===== src/rtl/fir_audio_i2s_out.sv =====
// +----------------------------------------------------------------------------+
// | Module      : fir_audio_i2s_out                                            |
// | Description : Audio output stage for the FIR filter. Captures each filter  |
// |               word on rdy, rounds (half-up), shifts and saturates it to a  |
// |               signed OUT_W-bit sample, buffers samples in a small FIFO and |
// |               serialises them as mono-duplicated I2S stereo frames.        |
// | Ports       : clk        - system clock, rising edge                       |
// |               sclr       - asynchronous active-high reset                  |
// |               rdy, din   - filter output strobe and word                   |
// |               i2s_bclk   - DAC bit clock                                   |
// |               i2s_lrck   - word clock, 0 = left, 1 = right                 |
// |               i2s_sdata  - serial data, MSB first, one bclk after lrck     |
// |               fifo_level - FIFO occupancy 0..2^FIFO_AW                     |
// |               overflow   - sticky, a sample was dropped on a full FIFO     |
// |               underrun   - sticky, a frame started empty after playback   |
// | Revision    : 1.0 - initial release                                        |
// +----------------------------------------------------------------------------+
`timescale 1ns/1ps
`default_nettype none

module fir_audio_i2s_out #(
    parameter int DIN_W    = 36,
    parameter int OUT_W    = 16,
    parameter int SHIFT    = 17,
    parameter int FIFO_AW  = 3,
    parameter int BCLK_DIV = 2
) (
    input  logic               clk,
    input  logic               sclr,
    input  logic               rdy,
    input  logic [DIN_W-1:0]   din,
    output logic               i2s_bclk,
    output logic               i2s_lrck,
    output logic               i2s_sdata,
    output logic [FIFO_AW:0]   fifo_level,
    output logic               overflow,
    output logic               underrun
);

    localparam int RW    = DIN_W + 1;
    localparam int SR_W  = 2 * OUT_W;
    localparam int DEPTH = 2 ** FIFO_AW;
    localparam int DIV_W = (BCLK_DIV > 1) ? $clog2(BCLK_DIV) : 1;

    localparam logic [DIV_W-1:0]     c_DIV_LAST = DIV_W'(BCLK_DIV - 1);
    localparam logic signed [RW-1:0] c_HALF     = RW'(1) << (SHIFT - 1);
    localparam logic signed [RW-1:0] c_SMAX     = RW'((2 ** (OUT_W - 1)) - 1);
    // Bitwise inverse of 2^(OUT_W-1)-1 is -2^(OUT_W-1) in two's complement
    localparam logic signed [RW-1:0] c_SMIN     = ~c_SMAX;
    localparam logic [OUT_W-1:0]     c_OMAX     = {1'b0, {(OUT_W-1){1'b1}}};
    localparam logic [OUT_W-1:0]     c_OMIN     = {1'b1, {(OUT_W-1){1'b0}}};
    localparam logic [4:0]           c_CNT_LAST = 5'd31;

    // ------------------------------------------------------------------
    // Sample conversion pipeline: round on the rdy edge, saturate on the
    // next edge, FIFO write on the edge after that.
    // ------------------------------------------------------------------
    logic signed [RW-1:0] r_round;
    logic                 r_v1;
    logic [OUT_W-1:0]     r_sample;
    logic                 r_v2;
    logic signed [RW-1:0] w_shr;
    logic [OUT_W-1:0]     w_sat;

    assign w_shr = r_round >>> SHIFT;

    always_comb begin
        w_sat = w_shr[OUT_W-1:0];
        if (w_shr > c_SMAX) begin
            w_sat = c_OMAX;
        end else if (w_shr < c_SMIN) begin
            w_sat = c_OMIN;
        end
    end

    always_ff @(posedge clk or posedge sclr) begin
        if (sclr) begin
            r_round  <= '0;
            r_v1     <= 1'b0;
            r_sample <= '0;
            r_v2     <= 1'b0;
        end else begin
            r_v1 <= rdy;
            if (rdy) begin
                // Sign-extend by one bit so adding the half LSB cannot wrap
                r_round <= $signed({din[DIN_W-1], din}) + c_HALF;
            end
            r_v2 <= r_v1;
            if (r_v1) begin
                r_sample <= w_sat;
            end
        end
    end

    // ------------------------------------------------------------------
    // Bit clock divider
    // ------------------------------------------------------------------
    logic [DIV_W-1:0] r_div;
    logic             r_bclk;
    logic             w_div_end;
    logic             w_fall;

    assign w_div_end = (r_div == c_DIV_LAST);
    assign w_fall    = w_div_end & r_bclk;

    always_ff @(posedge clk or posedge sclr) begin
        if (sclr) begin
            r_div  <= '0;
            r_bclk <= 1'b0;
        end else if (w_div_end) begin
            r_div  <= '0;
            r_bclk <= ~r_bclk;
        end else begin
            r_div  <= r_div + DIV_W'(1);
        end
    end

    // ------------------------------------------------------------------
    // Sample FIFO. Pointers carry one extra wrap bit to tell full from
    // empty.
    // ------------------------------------------------------------------
    logic [OUT_W-1:0] r_mem [DEPTH];
    logic [FIFO_AW:0] r_wr_ptr;
    logic [FIFO_AW:0] r_rd_ptr;
    logic             w_empty;
    logic             w_full;
    logic             w_pop;
    logic             w_push;
    logic [OUT_W-1:0] w_rd_data;

    logic [4:0]       r_bit_cnt;
    logic [4:0]       w_cnt_next;
    logic             w_frame_start;

    assign w_cnt_next    = r_bit_cnt + 5'd1;
    assign w_frame_start = w_fall && (r_bit_cnt == c_CNT_LAST);

    assign w_empty   = (r_wr_ptr == r_rd_ptr);
    assign w_full    = (r_wr_ptr[FIFO_AW] != r_rd_ptr[FIFO_AW]) &&
                       (r_wr_ptr[FIFO_AW-1:0] == r_rd_ptr[FIFO_AW-1:0]);
    // Emptiness is judged before this edge's write: no write-to-pop bypass
    assign w_pop     = w_frame_start && !w_empty;
    // A full FIFO still accepts the write when the same edge pops a slot
    assign w_push    = r_v2 && (!w_full || w_pop);
    assign w_rd_data = r_mem[r_rd_ptr[FIFO_AW-1:0]];

    always_ff @(posedge clk) begin
        if (w_push) begin
            r_mem[r_wr_ptr[FIFO_AW-1:0]] <= r_sample;
        end
    end

    // ------------------------------------------------------------------
    // Frame sequencing, serialiser and status flags
    // ------------------------------------------------------------------
    logic [SR_W-1:0] r_sr;
    logic            r_lrck;
    logic            r_sdata;
    logic            r_played;
    logic            r_overflow;
    logic            r_underrun;

    always_ff @(posedge clk or posedge sclr) begin
        if (sclr) begin
            r_wr_ptr   <= '0;
            r_rd_ptr   <= '0;
            r_bit_cnt  <= '0;
            r_sr       <= '0;
            r_lrck     <= 1'b0;
            r_sdata    <= 1'b0;
            r_played   <= 1'b0;
            r_overflow <= 1'b0;
            r_underrun <= 1'b0;
        end else begin
            if (w_push) begin
                r_wr_ptr <= r_wr_ptr + (FIFO_AW+1)'(1);
            end
            if (w_pop) begin
                r_rd_ptr <= r_rd_ptr + (FIFO_AW+1)'(1);
            end
            if (r_v2 && w_full && !w_pop) begin
                r_overflow <= 1'b1;
            end

            if (w_fall) begin
                r_bit_cnt <= w_cnt_next;
                r_lrck    <= w_cnt_next[4];
                // Outgoing MSB leaves before the load, which yields the
                // one-bclk lag between lrck and the word MSB.
                r_sdata   <= r_sr[SR_W-1];
                if (w_frame_start) begin
                    if (w_pop) begin
                        r_sr     <= {w_rd_data, w_rd_data};
                        r_played <= 1'b1;
                    end else begin
                        r_sr <= '0;
                        if (r_played) begin
                            r_underrun <= 1'b1;
                        end
                    end
                end else begin
                    r_sr <= {r_sr[SR_W-2:0], 1'b0};
                end
            end
        end
    end

    assign i2s_bclk   = r_bclk;
    assign i2s_lrck   = r_lrck;
    assign i2s_sdata  = r_sdata;
    assign fifo_level = r_wr_ptr - r_rd_ptr;
    assign overflow   = r_overflow;
    assign underrun   = r_underrun;

endmodule

`default_nettype wire

===== config.mk =====
export PLATFORM = ihp-sg13g2
export DESIGN_NAME = fir_audio_i2s_out
export DESIGN_NICKNAME = d
export VERILOG_FILES = /design/src/rtl/fir_audio_i2s_out.sv
export SDC_FILE = /design/constraint.sdc
export NUM_CORES = 1
export LEC_CHECK = 0
export ABC_AREA = 0
export BUFFER_PORTS_ARGS = -buffer_cell sg13g2_buf_4
export CORE_MARGIN = 17
export CORE_UTILIZATION = 25
export DETAILED_ROUTE_END_ITERATION = 10
export PLACE_DENSITY_LB_ADDON = 0.25
export SYNTH_ARGS = -nofsm -noshare
export SYNTH_HDL_FRONTEND = slang
export SYNTH_SLANG_ARGS = --single-unit

===== constraint.sdc =====
create_clock -name clk -period 4.2 [get_ports clk]
set_input_delay 0.42 -clock clk [delete_from_list [all_inputs] [get_ports clk]]
set_output_delay 0.42 -clock clk [all_outputs]
set_load 0.02 [all_outputs]

===== ihp-sg13g2_excerpts/config.mk =====
# From ihp-sg13g2/config.mk (excerpt)
# A value set with ?= is a default, which the design's own settings replace.
export DONT_USE_CELLS += \
sg13g2_lgcp_1 \
sg13g2_sighold \
sg13g2_slgcp_1 \
sg13g2_dfrbp_2
export MIN_ROUTING_LAYER    ?= Metal2
export MAX_ROUTING_LAYER    ?= Metal5

===== ihp-sg13g2_excerpts/tech.lef =====
# From ihp-sg13g2/lef/sg13g2_tech.lef (excerpt)
LAYER Metal2
  TYPE ROUTING ;
  DIRECTION VERTICAL ;
  PITCH 0.48 ;
  WIDTH 0.20 ;
END Metal2
LAYER Metal3
  TYPE ROUTING ;
  DIRECTION HORIZONTAL ;
  PITCH 0.42 ;
  WIDTH 0.20 ;
END Metal3
LAYER Metal4
  TYPE ROUTING ;
  DIRECTION VERTICAL ;
  PITCH 0.48 ;
  WIDTH 0.20 ;
END Metal4
LAYER Metal5
  TYPE ROUTING ;
  DIRECTION HORIZONTAL ;
  PITCH 0.42 ;
  WIDTH 0.20 ;
END Metal5
# From ihp-sg13g2/lef/sg13g2_stdcell.lef (excerpt)
SITE CoreSite
  CLASS CORE ;
  SIZE 0.48 BY 3.78 ;
END CoreSite

===== ihp-sg13g2_excerpts/setRC.tcl =====
# From ihp-sg13g2/setRC.tcl (excerpt)
# Resistance in kohm and capacitance in pF, per um of wire. Final timing uses extracted values instead.
set_layer_rc -layer Metal2 -resistance 2.53519E-03 -capacitance 1.69121E-04
set_layer_rc -layer Metal3 -resistance 1.54329E-03 -capacitance 1.82832E-04
set_layer_rc -layer Metal4 -resistance 6.31424E-04 -capacitance 1.66454E-04
set_layer_rc -layer Metal5 -resistance 6.84051E-04 -capacitance 8.57431E-05
set_wire_rc -signal -resistance 2.07259E-03 -capacitance 1.73072E-04
set_wire_rc -clock -resistance 2.48603E-03 -capacitance 1.44812E-04

===== ihp-sg13g2_excerpts/cells.lib =====
/* Excerpt of the cell library that the flow read, with its values unchanged. Cells: for some kinds
   of gate, the type with the most instances after synthesis. Some cells of the worst setup path
   after synthesis are included. Delay tables are given for some arcs of that path, cut to the rows
   and columns near its slews and loads. Of an arc's conditions, only those that set its delay on
   the path are kept. The other tables are samples, cut to their first index points. Everything else
   is left out. */
/* ihp-sg13g2/lib/sg13g2_stdcell_typ_1p20V_25C.lib */
library (sg13g2_stdcell_typ_1p20V_25C) {
  delay_model : table_lookup;
  capacitive_load_unit (1,pf);
  leakage_power_unit : "1pW";
  time_unit : "1ns";
  voltage_unit : "1V";
  nom_temperature : 25;
  nom_voltage : 1.2;
  operating_conditions (sg13g2_stdcell_typ_1p20V_25C) {
    process : 1;
    temperature : 25;
    voltage : 1.2;
  }
  power_lut_template (POWER_7x7ds1) {
    variable_1 : input_transition_time;
    variable_2 : total_output_net_capacitance;
  }
  lu_table_template (TIMING_DELAY_7x7ds1) {
    variable_1 : input_net_transition;
    variable_2 : total_output_net_capacitance;
  }
  power_lut_template (passive_POWER_7x1ds1) {
    variable_1 : input_transition_time;
  }
  cell (sg13g2_a22oi_1) {
    area : 10.8486;
    cell_leakage_power : 138.865;
    pin (Y) {
      direction : "output";
      function : "!((A1*A2)+(B1*B2))";
    }
    pin (A1) {
      direction : "input";
      capacitance : 0.00310361;
      rise_capacitance : 0.00308057;
      fall_capacitance : 0.00312665;
    }
    pin (A2) {
      direction : "input";
      capacitance : 0.00309569;
      rise_capacitance : 0.00314706;
      fall_capacitance : 0.00304433;
    }
    pin (B1) {
      direction : "input";
      capacitance : 0.00303787;
      rise_capacitance : 0.00317505;
      fall_capacitance : 0.0029007;
    }
    pin (B2) {
      direction : "input";
      capacitance : 0.00301539;
      rise_capacitance : 0.00307879;
      fall_capacitance : 0.002952;
    }
  }
  cell (sg13g2_and4_1) {
    area : 14.5152;
    pin (X) {
      direction : "output";
      function : "(A*B*C*D)";
      timing () {
        related_pin : "B";
        timing_sense : positive_unate;
        timing_type : combinational;
        cell_rise (TIMING_DELAY_7x7ds1) {
          index_1 ("0.0186, 0.0966, 0.174");
          index_2 ("0.001, 0.0234, 0.039");
          values ( \
            "0.127583, 0.210797, 0.255763", \
            "0.157046, 0.240545, 0.285983", \
            "0.18056, 0.26552, 0.311143" \
          );
        }
      }
    }
    pin (A) {
      direction : "input";
      capacitance : 0.00236977;
      rise_capacitance : 0.0023564;
      fall_capacitance : 0.00238314;
    }
    pin (B) {
      direction : "input";
      capacitance : 0.00249579;
      rise_capacitance : 0.00253026;
      fall_capacitance : 0.00246131;
    }
    pin (C) {
      direction : "input";
      capacitance : 0.00249119;
      rise_capacitance : 0.00253497;
      fall_capacitance : 0.00244741;
    }
    pin (D) {
      direction : "input";
      capacitance : 0.00249915;
      rise_capacitance : 0.00255237;
      fall_capacitance : 0.00244592;
    }
  }
  cell (sg13g2_buf_1) {
    area : 7.2576;
    cell_leakage_power : 110.317;
    pin (X) {
      direction : "output";
      function : "A";
    }
    pin (A) {
      direction : "input";
      capacitance : 0.00226339;
      rise_capacitance : 0.00229273;
      fall_capacitance : 0.00223405;
    }
  }
  cell (sg13g2_buf_2) {
    area : 9.072;
    pin (X) {
      direction : "output";
      function : "A";
      timing () {
        related_pin : "A";
        timing_sense : positive_unate;
        timing_type : combinational;
        cell_rise (TIMING_DELAY_7x7ds1) {
          index_1 ("0.0186, 0.0966");
          index_2 ("0.001, 0.0468");
          values ( \
            "0.0560683, 0.126202", \
            "0.0935084, 0.164723" \
          );
        }
      }
    }
    pin (A) {
      direction : "input";
      capacitance : 0.00261926;
      rise_capacitance : 0.002663;
      fall_capacitance : 0.00257552;
    }
  }
  cell (sg13g2_buf_4) {
    area : 14.5152;
    pin (X) {
      direction : "output";
      function : "A";
      timing () {
        related_pin : "A";
        timing_sense : positive_unate;
        timing_type : combinational;
        cell_rise (TIMING_DELAY_7x7ds1) {
          index_1 ("0.0186, 0.0966, 0.174");
          index_2 ("0.001, 0.0936");
          values ( \
            "0.0708627, 0.146472", \
            "0.112562, 0.189354", \
            "0.142069, 0.221334" \
          );
        }
      }
    }
    pin (A) {
      direction : "input";
      capacitance : 0.00370215;
      rise_capacitance : 0.0038592;
      fall_capacitance : 0.00354511;
    }
  }
  cell (sg13g2_dfrbpq_1) {
    area : 48.9888;
    cell_leakage_power : 510.516;
    pin (Q) {
      direction : "output";
      function : "IQ";
      timing () {
        related_pin : "CLK";
        timing_sense : non_unate;
        timing_type : rising_edge;
        cell_rise (TIMING_DELAY_7x7ds1) {
          index_1 ("0.0186, 0.0966");
          index_2 ("0.001, 0.0234, 0.039");
          values ( \
            "0.156312, 0.221556, 0.264872", \
            "0.193883, 0.259702, 0.303134" \
          );
        }
      }
    }
    pin (CLK) {
      direction : "input";
      capacitance : 0.00276968;
      rise_capacitance : 0.00296935;
      fall_capacitance : 0.00253673;
      internal_power () {
        rise_power (passive_POWER_7x1ds1) {
          index_1 ("0.0186, 0.0966");
          values ( \
            "0.0110468, 0.0106605" \
          );
        }
      }
    }
    pin (D) {
      direction : "input";
      capacitance : 0.00141962;
      rise_capacitance : 0.00140953;
      fall_capacitance : 0.00142972;
    }
    pin (RESET_B) {
      direction : "input";
      capacitance : 0.00508666;
      rise_capacitance : 0.00509659;
      fall_capacitance : 0.00507838;
    }
    ff (IQ,IQN) {
      clear : "RESET_B'";
      clocked_on : "CLK";
      next_state : "D";
    }
  }
  cell (sg13g2_mux2_1) {
    area : 18.144;
    cell_leakage_power : 246.339;
    pin (X) {
      direction : "output";
      function : "(!S*A0)+(S*A1)";
      timing () {
        related_pin : "S";
        timing_sense : negative_unate;
        timing_type : combinational;
        when : "(A0 * !A1)";
        cell_fall (TIMING_DELAY_7x7ds1) {
          index_1 ("0.0186, 0.0966, 0.174");
          index_2 ("0.001, 0.0234");
          values ( \
            "0.138607, 0.204684", \
            "0.171992, 0.237997", \
            "0.193266, 0.259153" \
          );
        }
      }
      internal_power () {
        related_pin : "S";
        rise_power (POWER_7x7ds1) {
          index_1 ("0.0186, 0.0966, 0.174");
          index_2 ("0.001, 0.0234");
          values ( \
            "0.00907677, 0.00945737", \
            "0.00898543, 0.00934673", \
            "0.00895423, 0.00924473" \
          );
        }
      }
    }
    pin (A0) {
      direction : "input";
      capacitance : 0.00278055;
      rise_capacitance : 0.00282301;
      fall_capacitance : 0.00273808;
    }
    pin (A1) {
      direction : "input";
      capacitance : 0.00288461;
      rise_capacitance : 0.0029269;
      fall_capacitance : 0.00284232;
    }
    pin (S) {
      direction : "input";
      capacitance : 0.00505031;
      rise_capacitance : 0.00509659;
      fall_capacitance : 0.00500403;
    }
  }
  cell (sg13g2_nand2_1) {
    area : 7.2576;
    cell_leakage_power : 81.2456;
    pin (Y) {
      direction : "output";
      function : "!(A*B)";
    }
    pin (A) {
      direction : "input";
      capacitance : 0.00288593;
      rise_capacitance : 0.00292764;
      fall_capacitance : 0.00284422;
    }
    pin (B) {
      direction : "input";
      capacitance : 0.00297812;
      rise_capacitance : 0.00309603;
      fall_capacitance : 0.0028602;
    }
  }
  cell (sg13g2_nand3_1) {
    area : 9.072;
    pin (Y) {
      direction : "output";
      function : "!(A*B*C)";
      timing () {
        related_pin : "C";
        timing_sense : negative_unate;
        timing_type : combinational;
        cell_rise (TIMING_DELAY_7x7ds1) {
          index_1 ("0.0966, 0.174");
          index_2 ("0.001, 0.0234");
          values ( \
            "0.0617536, 0.139592", \
            "0.0792797, 0.175198" \
          );
        }
      }
    }
    pin (A) {
      direction : "input";
      capacitance : 0.00287977;
      rise_capacitance : 0.00291574;
      fall_capacitance : 0.0028438;
    }
    pin (B) {
      direction : "input";
      capacitance : 0.00300949;
      rise_capacitance : 0.00311491;
      fall_capacitance : 0.00290407;
    }
    pin (C) {
      direction : "input";
      capacitance : 0.00297917;
      rise_capacitance : 0.00310025;
      fall_capacitance : 0.00285809;
    }
  }
  cell (sg13g2_nand4_1) {
    area : 10.8864;
    pin (Y) {
      direction : "output";
      function : "!(A*B*C*D)";
      timing () {
        related_pin : "D";
        timing_sense : negative_unate;
        timing_type : combinational;
        cell_fall (TIMING_DELAY_7x7ds1) {
          index_1 ("0.0186, 0.0966, 0.174");
          index_2 ("0.001, 0.0234");
          values ( \
            "0.0829563, 0.26089", \
            "0.108794, 0.289985", \
            "0.1265, 0.313436" \
          );
        }
      }
    }
    pin (A) {
      direction : "input";
      capacitance : 0.00287103;
      rise_capacitance : 0.00290247;
      fall_capacitance : 0.00283958;
    }
    pin (B) {
      direction : "input";
      capacitance : 0.00301034;
      rise_capacitance : 0.00310698;
      fall_capacitance : 0.00291369;
    }
    pin (C) {
      direction : "input";
      capacitance : 0.00302907;
      rise_capacitance : 0.00313842;
      fall_capacitance : 0.00291972;
    }
    pin (D) {
      direction : "input";
      capacitance : 0.00299934;
      rise_capacitance : 0.00312127;
      fall_capacitance : 0.00287742;
    }
  }
}

## Yosys cells after proc, flatten, opt, wreduce, memory -nomap -nowiden

Memories as Yosys holds them, arrays and structs flattened.
Cells that the tools add are included.

- Flip-flop bits (word level): 107
- Memories kept: 1
- Output and inout port bits: 9
- Logic and storage cells: 50
- Memory bits (writable): 128
- Input port bits: 39

- $lt $le $gt $ge: 2
- Bitwise operators: 3
- Reduce and logical (&&, ||, !) cells: 12
- Multiplexer cells: 7
- Equality and inequality tests: 4
- Add/subtract/negate cells: 6

Memories:

| memory | words | width | rd ports | clocked after Yosys merged registers in | write ports | line | text |
|---|---|---|---|---|---|---|---|
| r_mem | 8 | 16 | 1 | 0 | 1 | 122 | `logic [OUT_W-1:0] r_mem [DEPTH];` |

Operators with widths:

| operator | count |
|---|---|
| two-way mux 32 bit | 2 |
| adder 36 x 18 -> 37 bit (second input constant) | 1 |
| two-way mux 16 bit | 2 |
| > comparator 20 x 16 -> 1 bit (second input constant) | 1 |
| less-than comparator 20 x 16 -> 1 bit (second input constant) | 1 |
| adder 4 x 1 -> 4 bit (second input constant) | 2 |
| logical AND 1 bit | 6 |
| adder 5 x 1 -> 5 bit (second input constant) | 1 |
| equality test 5 bit (second input constant) | 1 |
| equality test 4 bit | 1 |
| AND reduction 4 bit | 1 |
| subtractor 4 bit | 1 |
| equality test 3 bit | 1 |
| logical NOT 1 bit | 3 |
| two-way mux 1 bit | 3 |
| AND reduction 3 bit | 1 |
| inverter 1 bit | 2 |
| adder 1 bit (second input constant) | 1 |
| bitwise AND 1 bit | 1 |
| logical OR 1 bit | 1 |
| != test 1 bit | 1 |

## Logic depth before layout (Yosys ltp)

- Depth after elaboration: 7
- Gate-level depth with buffers: 9
- Mapped depth without buffers: 5

## Worst setup path before layout

No wires, ideal clock.

- Path kind: flip-flop to flip-flop
- From: register r_bclk, in the netlist i2s_bclk
- To: memory r_mem[0][10]
- Data required time: 4.078 ns
- Cell stages (with the launch flop): 10
- Slack: 2.716 ns
- Buffers on the path: 4
- Arrival: 1.361 ns
- Library setup time: 0.122 ns
- Period minus slack after synthesis: 1.484 ns
- Cell sequence: dfrbpq_1 -> and4_1 -> buf_2 -> nand4_1 -> nand3_1 -> buf_8 -> and4_1 -> buf_4 -> buf_8 -> mux2_1

- Longest elaborated chain between the ends: 7

Ends and longest elaborated chain:

| item | line | text |
|---|---|---|
| start: declaration | 99 | `logic r_bclk;` |
| start signal: assignment | 112 | `r_bclk <= ~r_bclk;` |
| bitwise AND 1 bit | 104 | `assign w_fall = w_div_end & r_bclk;` |
| logical AND 1 bit | 136 | `assign w_frame_start = w_fall && (r_bit_cnt == c_CNT_LAST);` |
| logical AND 1 bit | 142 | `assign w_pop = w_frame_start && !w_empty;` |
| logical OR 1 bit | 144 | `assign w_push = r_v2 && (!w_full \|\| w_pop);` |
| logical AND 1 bit | 144 |  |
| two-way mux 1 bit | 148 | `if (w_push) begin` |
| two-way mux 1 bit (not written as such) | 149 | `r_mem[r_wr_ptr[FIFO_AW-1:0]] <= r_sample;` |
| end: declaration | 122 |  |

No other way between the ends.

## Worst setup path in the final report

- From: register r_bclk, in the netlist i2s_bclk
- To: memory r_mem[6][11]

Same word-level chain as after synthesis.

## The excerpt's cells in the synthesized netlist

Instances and area:

| cell | count | area (um2) |
|---|---|---|
| dfrbpq_1 | 217 | 10630.6 |
| mux2_1 | 146 | 2649.0 |
| nand2_1 | 60 | 435.5 |
| buf_1 | 45 | 326.6 |
| a22oi_1 | 32 | 347.2 |
| nand4_1 | 13 | 141.5 |
| nand3_1 | 12 | 108.9 |
| buf_4 | 10 | 145.2 |
| and4_1 | 5 | 72.6 |
| buf_2 | 4 | 36.3 |
| other types (15) | 200 | 2941.1 |
| all cells | 744 | 17834.3 |

## Cell delays on the worst setup path before layout

No wires, ideal clock.

- Path kind: flip-flop to flip-flop
- Launch clock arrival: 0.0000 ns

Arcs:

| cell | timing arc | transitions | input slew (ns) | load (pF) | cell delay (ns) | output arrival (ns) |
|---|---|---|---|---|---|---|
| dfrbpq_1 | CLK -> Q | rise -> rise | 0.0000 | 0.0340 | 0.2418 | 0.2418 |
| and4_1 | B -> X | rise -> rise | 0.1454 | 0.0027 | 0.1781 | 0.4199 |
| buf_2 | A -> X | rise -> rise | 0.0393 | 0.0171 | 0.0908 | 0.5106 |
| nand4_1 | D -> Y | rise -> fall | 0.0469 | 0.0057 | 0.1299 | 0.6406 |
| nand3_1 | C -> Y | fall -> rise | 0.1076 | 0.0138 | 0.1101 | 0.7507 |
| buf_8 | A -> X | rise -> rise | 0.0888 | 0.0309 | 0.1018 | 0.8525 |
| and4_1 | C -> X | rise -> rise | 0.0318 | 0.0039 | 0.1511 | 1.0036 |
| buf_4 | A -> X | rise -> rise | 0.0426 | 0.0393 | 0.1151 | 1.1187 |
| buf_8 | A -> X | rise -> rise | 0.0562 | 0.0510 | 0.0938 | 1.2125 |
| mux2_1 | S -> X | rise -> fall | 0.0400 | 0.0014 | 0.1490 | 1.3615 |

- Arrival: 1.3615 ns
- Data required time: 4.0778 ns
- Slack: 2.7163 ns

==> results.md <==
* Inserted Diodes at 0
* Routed WL at ~29000 um
* Synth warnings at 1
* Die Width at 301 um
* Reg2reg end: r_mem[6][11]
* Buf+Inv Stages, Crit Path at 2
* Die ar. at ~0.091 sq mm
* CTS tree: built
* Sequential element share of the synthesized area at between 50% and 60%
* CTS resizes at 0
* Worst skew pair latency at ~300 ps
* Hold slack at approximately 280 ps
* CP max-delay cell: nand4_1
* Final slew viol count at 0
* Grt ovf at 0
* Syn Std Cell Area at ~0.018 sq mm
* I/O Buffers at 31
* Reg-to-reg startpoint: i2s_bclk
* Setup CP Type: register to register
* Vias in the first global route at roughly 6400
* Worst-path maximum fanout at 8
* Hold Path Origin: rdy
* DP HPWL at 20800 um
* Final setup violating endpoints at 0
* Initial core utilization at between 20% and 30%
* RSZ-0062 raised after global routing: false
* Max Cap Viol at 0
* Post-DR vias/cell at 5.96
* Place WS at about 1800 ps
* First-pass DRT Iterations at 4
* Delay-heaviest family, CP: simple AND/OR/NAND/NOR gates
* Largest net degree at the start of global routing at 9
* Min Tclk post-route at around 2500 ps
* Top cells by count, synth: dfrbpq_1, mux2_1, nand2_1, buf_1
* Pwr dens at ~320 mW/mm^2
* Crit path largest cell delay at roughly 840 ps
* Area Overhead vs Synth at 15.3%
* Sink Count at 217
* CP endpoint kind: register
* Drt initial violations at between 150 and 200
* WHS Endpoint: r_round[22]
* Final setup TNS at 0 ps
* Tightest Hold Check Type: input pin to register
* # fillers at 4558
* #FFs+latches synth at about 220
* Antenna Nets Post-Route at 0
* Most frequent cell after synthesis: dfrbpq_1
* TritonCTS Buffers at 33
* Yosys top cell area share at roughly three fifths
* Max-slew headroom at approximately 60%
* Worst-Margin Slew at 1010 ps
* Postcts setup bufs at 0
* Critical Path RT at ~4400 ps
* Cells after Synth at roughly 740
* Tap cell count at 0
* Placed Area at between 0.015 and 0.02 sq mm
* Number of distinct library cells after synthesis at 25
* CP Data Arrival Time at approximately 2600 ps
* Hold Buf Count CTS at 0
* CORE AREA at roughly 0.070 sq mm
* LEAKAGE at 3250 nW
* Clock transition at the registers of the reported paths at approximately 30 ps
* Finished Cell Area at between 0.02 and 0.025 sq mm
* Share of cells above drive strength 1 at between 6 and 7%
* Via count at roughly 5700
* H-tree depth at 2
* # DRC at 0
* Worst-path cell chain: and4_1, nand4_1, nand3_1, buf_1, nand4_1, buf_1, mux2_1
* Pins over their fanout limit at 0
* CTS root buffer: buf_8
* Syn avg cell area at between 20 and 25 sq um
* Die Y at 301 um
* Num rows at 70
* VDD IR max at about 2400 uV
* I/O Pins at 48
* Worst Hold Depth at 2
* Tot GR Track Use at about 4.2%
* # nets final at around 990
* Hold Vio Cnt, Final at 0
* Clk_skew at ~5.5 ps
* Reg2Reg Depth at 7
* Status: finished, final reports clean
* Global-route wire length before repair at approximately 44000 um
* Initial antenna violation count at 0
* Clock Tree Buf Depth at 3
* Area contributors post-synth: dfrbpq_1, mux2_1, mux4_1
* Routed wire length per instance at around 30 um
* Final period utilization at slightly below 60%
* Top_reg_cell synth: dfrbpq_1
* Startpoint types: register
* Largest area contributor in the netlist: dfrbpq_1
* Placer Congestion at 0.478
* Final Worst Setup Slack at between 1500 and 2000 ps
* Fmax at between 400 and 500 MHz
* R2r setup slk at 1740 ps
-- power by group --
group	internal [mW]	total (mW)	switching, mW
Combinational	0.600	0.966	0.365
Sequential	3.66	3.87	0.209
Clock	1.09	1.68	0.587
-- stage by stage --
| stage | total power, mW | utilization, % | cells |
|---|---|---|---|
| 2_1_floorplan | 4.63 | - | 871 |
| 6_report | 6.51 | 29.2 | 955 |
| 4_1_cts | 6.57 | 29.2 | 955 |
| 3_5_place_dp | 4.88 | 27.1 | 920 |
| 3_3_place_gp | 4.87 | 27.1 | 920 |
| 5_1_grt | 6.77 | 29.2 | 955 |
-- kinds of logic (layout without fill, tap and decap cells) --
family | after synthesis | in the layout | share of synthesized area (%)
compound gates | 86 | 86 | 4.69
xor+xnor | 40 | 40 | 3.26
buf+inv | 93 | 177 | 4.70
flops | 217 | 217 | 59.6
mux | 178 | 178 | 21.7
other cells | 1 | 128 | 0.0407
simple gates | 129 | 129 | 6.01
-- registers in the layout, indices dropped and copies added (netlist names), 4 cells and up --
name,flops
r_bit_cnt,5
r_rd_ptr,4
r_mem,128
r_sample,16
r_round,20
r_sr,32
r_wr_ptr,4
-- cells in the final DEF (no fill, tap or decap), types with 22 or more instances in the layout --
| cell type | synthesis | routed |
|---|---|---|
| mux4_1 | 32 | 32 |
| buf_4 | 10 | 31 |
| nor2_1 | 26 | 26 |
| dfrbpq_1 | 217 | 217 |
| inv_1 | 26 | 27 |
| a22oi_1 | 32 | 32 |
| nand2_1 | 60 | 60 |
| buf_16 | 0 | 29 |
| a21oi_1 | 22 | 22 |
| o21ai_1 | 32 | 32 |
| buf_1 | 45 | 85 |
| mux2_1 | 146 | 146 |
| tiehi | 1 | 128 |
-- routing by layer --
layer | wire length (um) | track usage [%] | vias to the layer above
Metal1 | - | - | 3143
Metal2 | 14000 | 9.01 | 2535
Metal3 | 14500 | 7.71 | 11
Metal4 | 60 | 0 | 0
Metal5 | 0 | 0 | -
-- area by class of cell --
type | count | area (sq um) | share of cell area, %
Clock buffer | 34 | 1430 | 6.97
Clock inverter | 1 | 5.44 | 0.0265
Inverter | 26 | 142 | 0.688
Multi-Input combinational cell | 433 | 6360 | 30.9
Sequential cell | 217 | 10600 | 51.7
Tie cell | 128 | 929 | 4.52
Timing Repair Buffer | 116 | 1070 | 5.19
-- how the worst max path moves through the flow --
stage	start	to	slack [ps]	cells past startpoint
2_1_floorplan	sclr	i2s_bclk	2030	1
3_3_place_gp	i2s_bclk	r_mem[6][13]	1780	7
3_5_place_dp	i2s_bclk	r_mem[6][13]	1800	7
4_1_cts	i2s_bclk	r_mem[6][14]	1760	7
5_1_grt	i2s_bclk	r_mem[6][13]	1550	7
6_report	i2s_bclk	r_mem[6][11]	1740	7
Power figures use the tool's default switching activity.
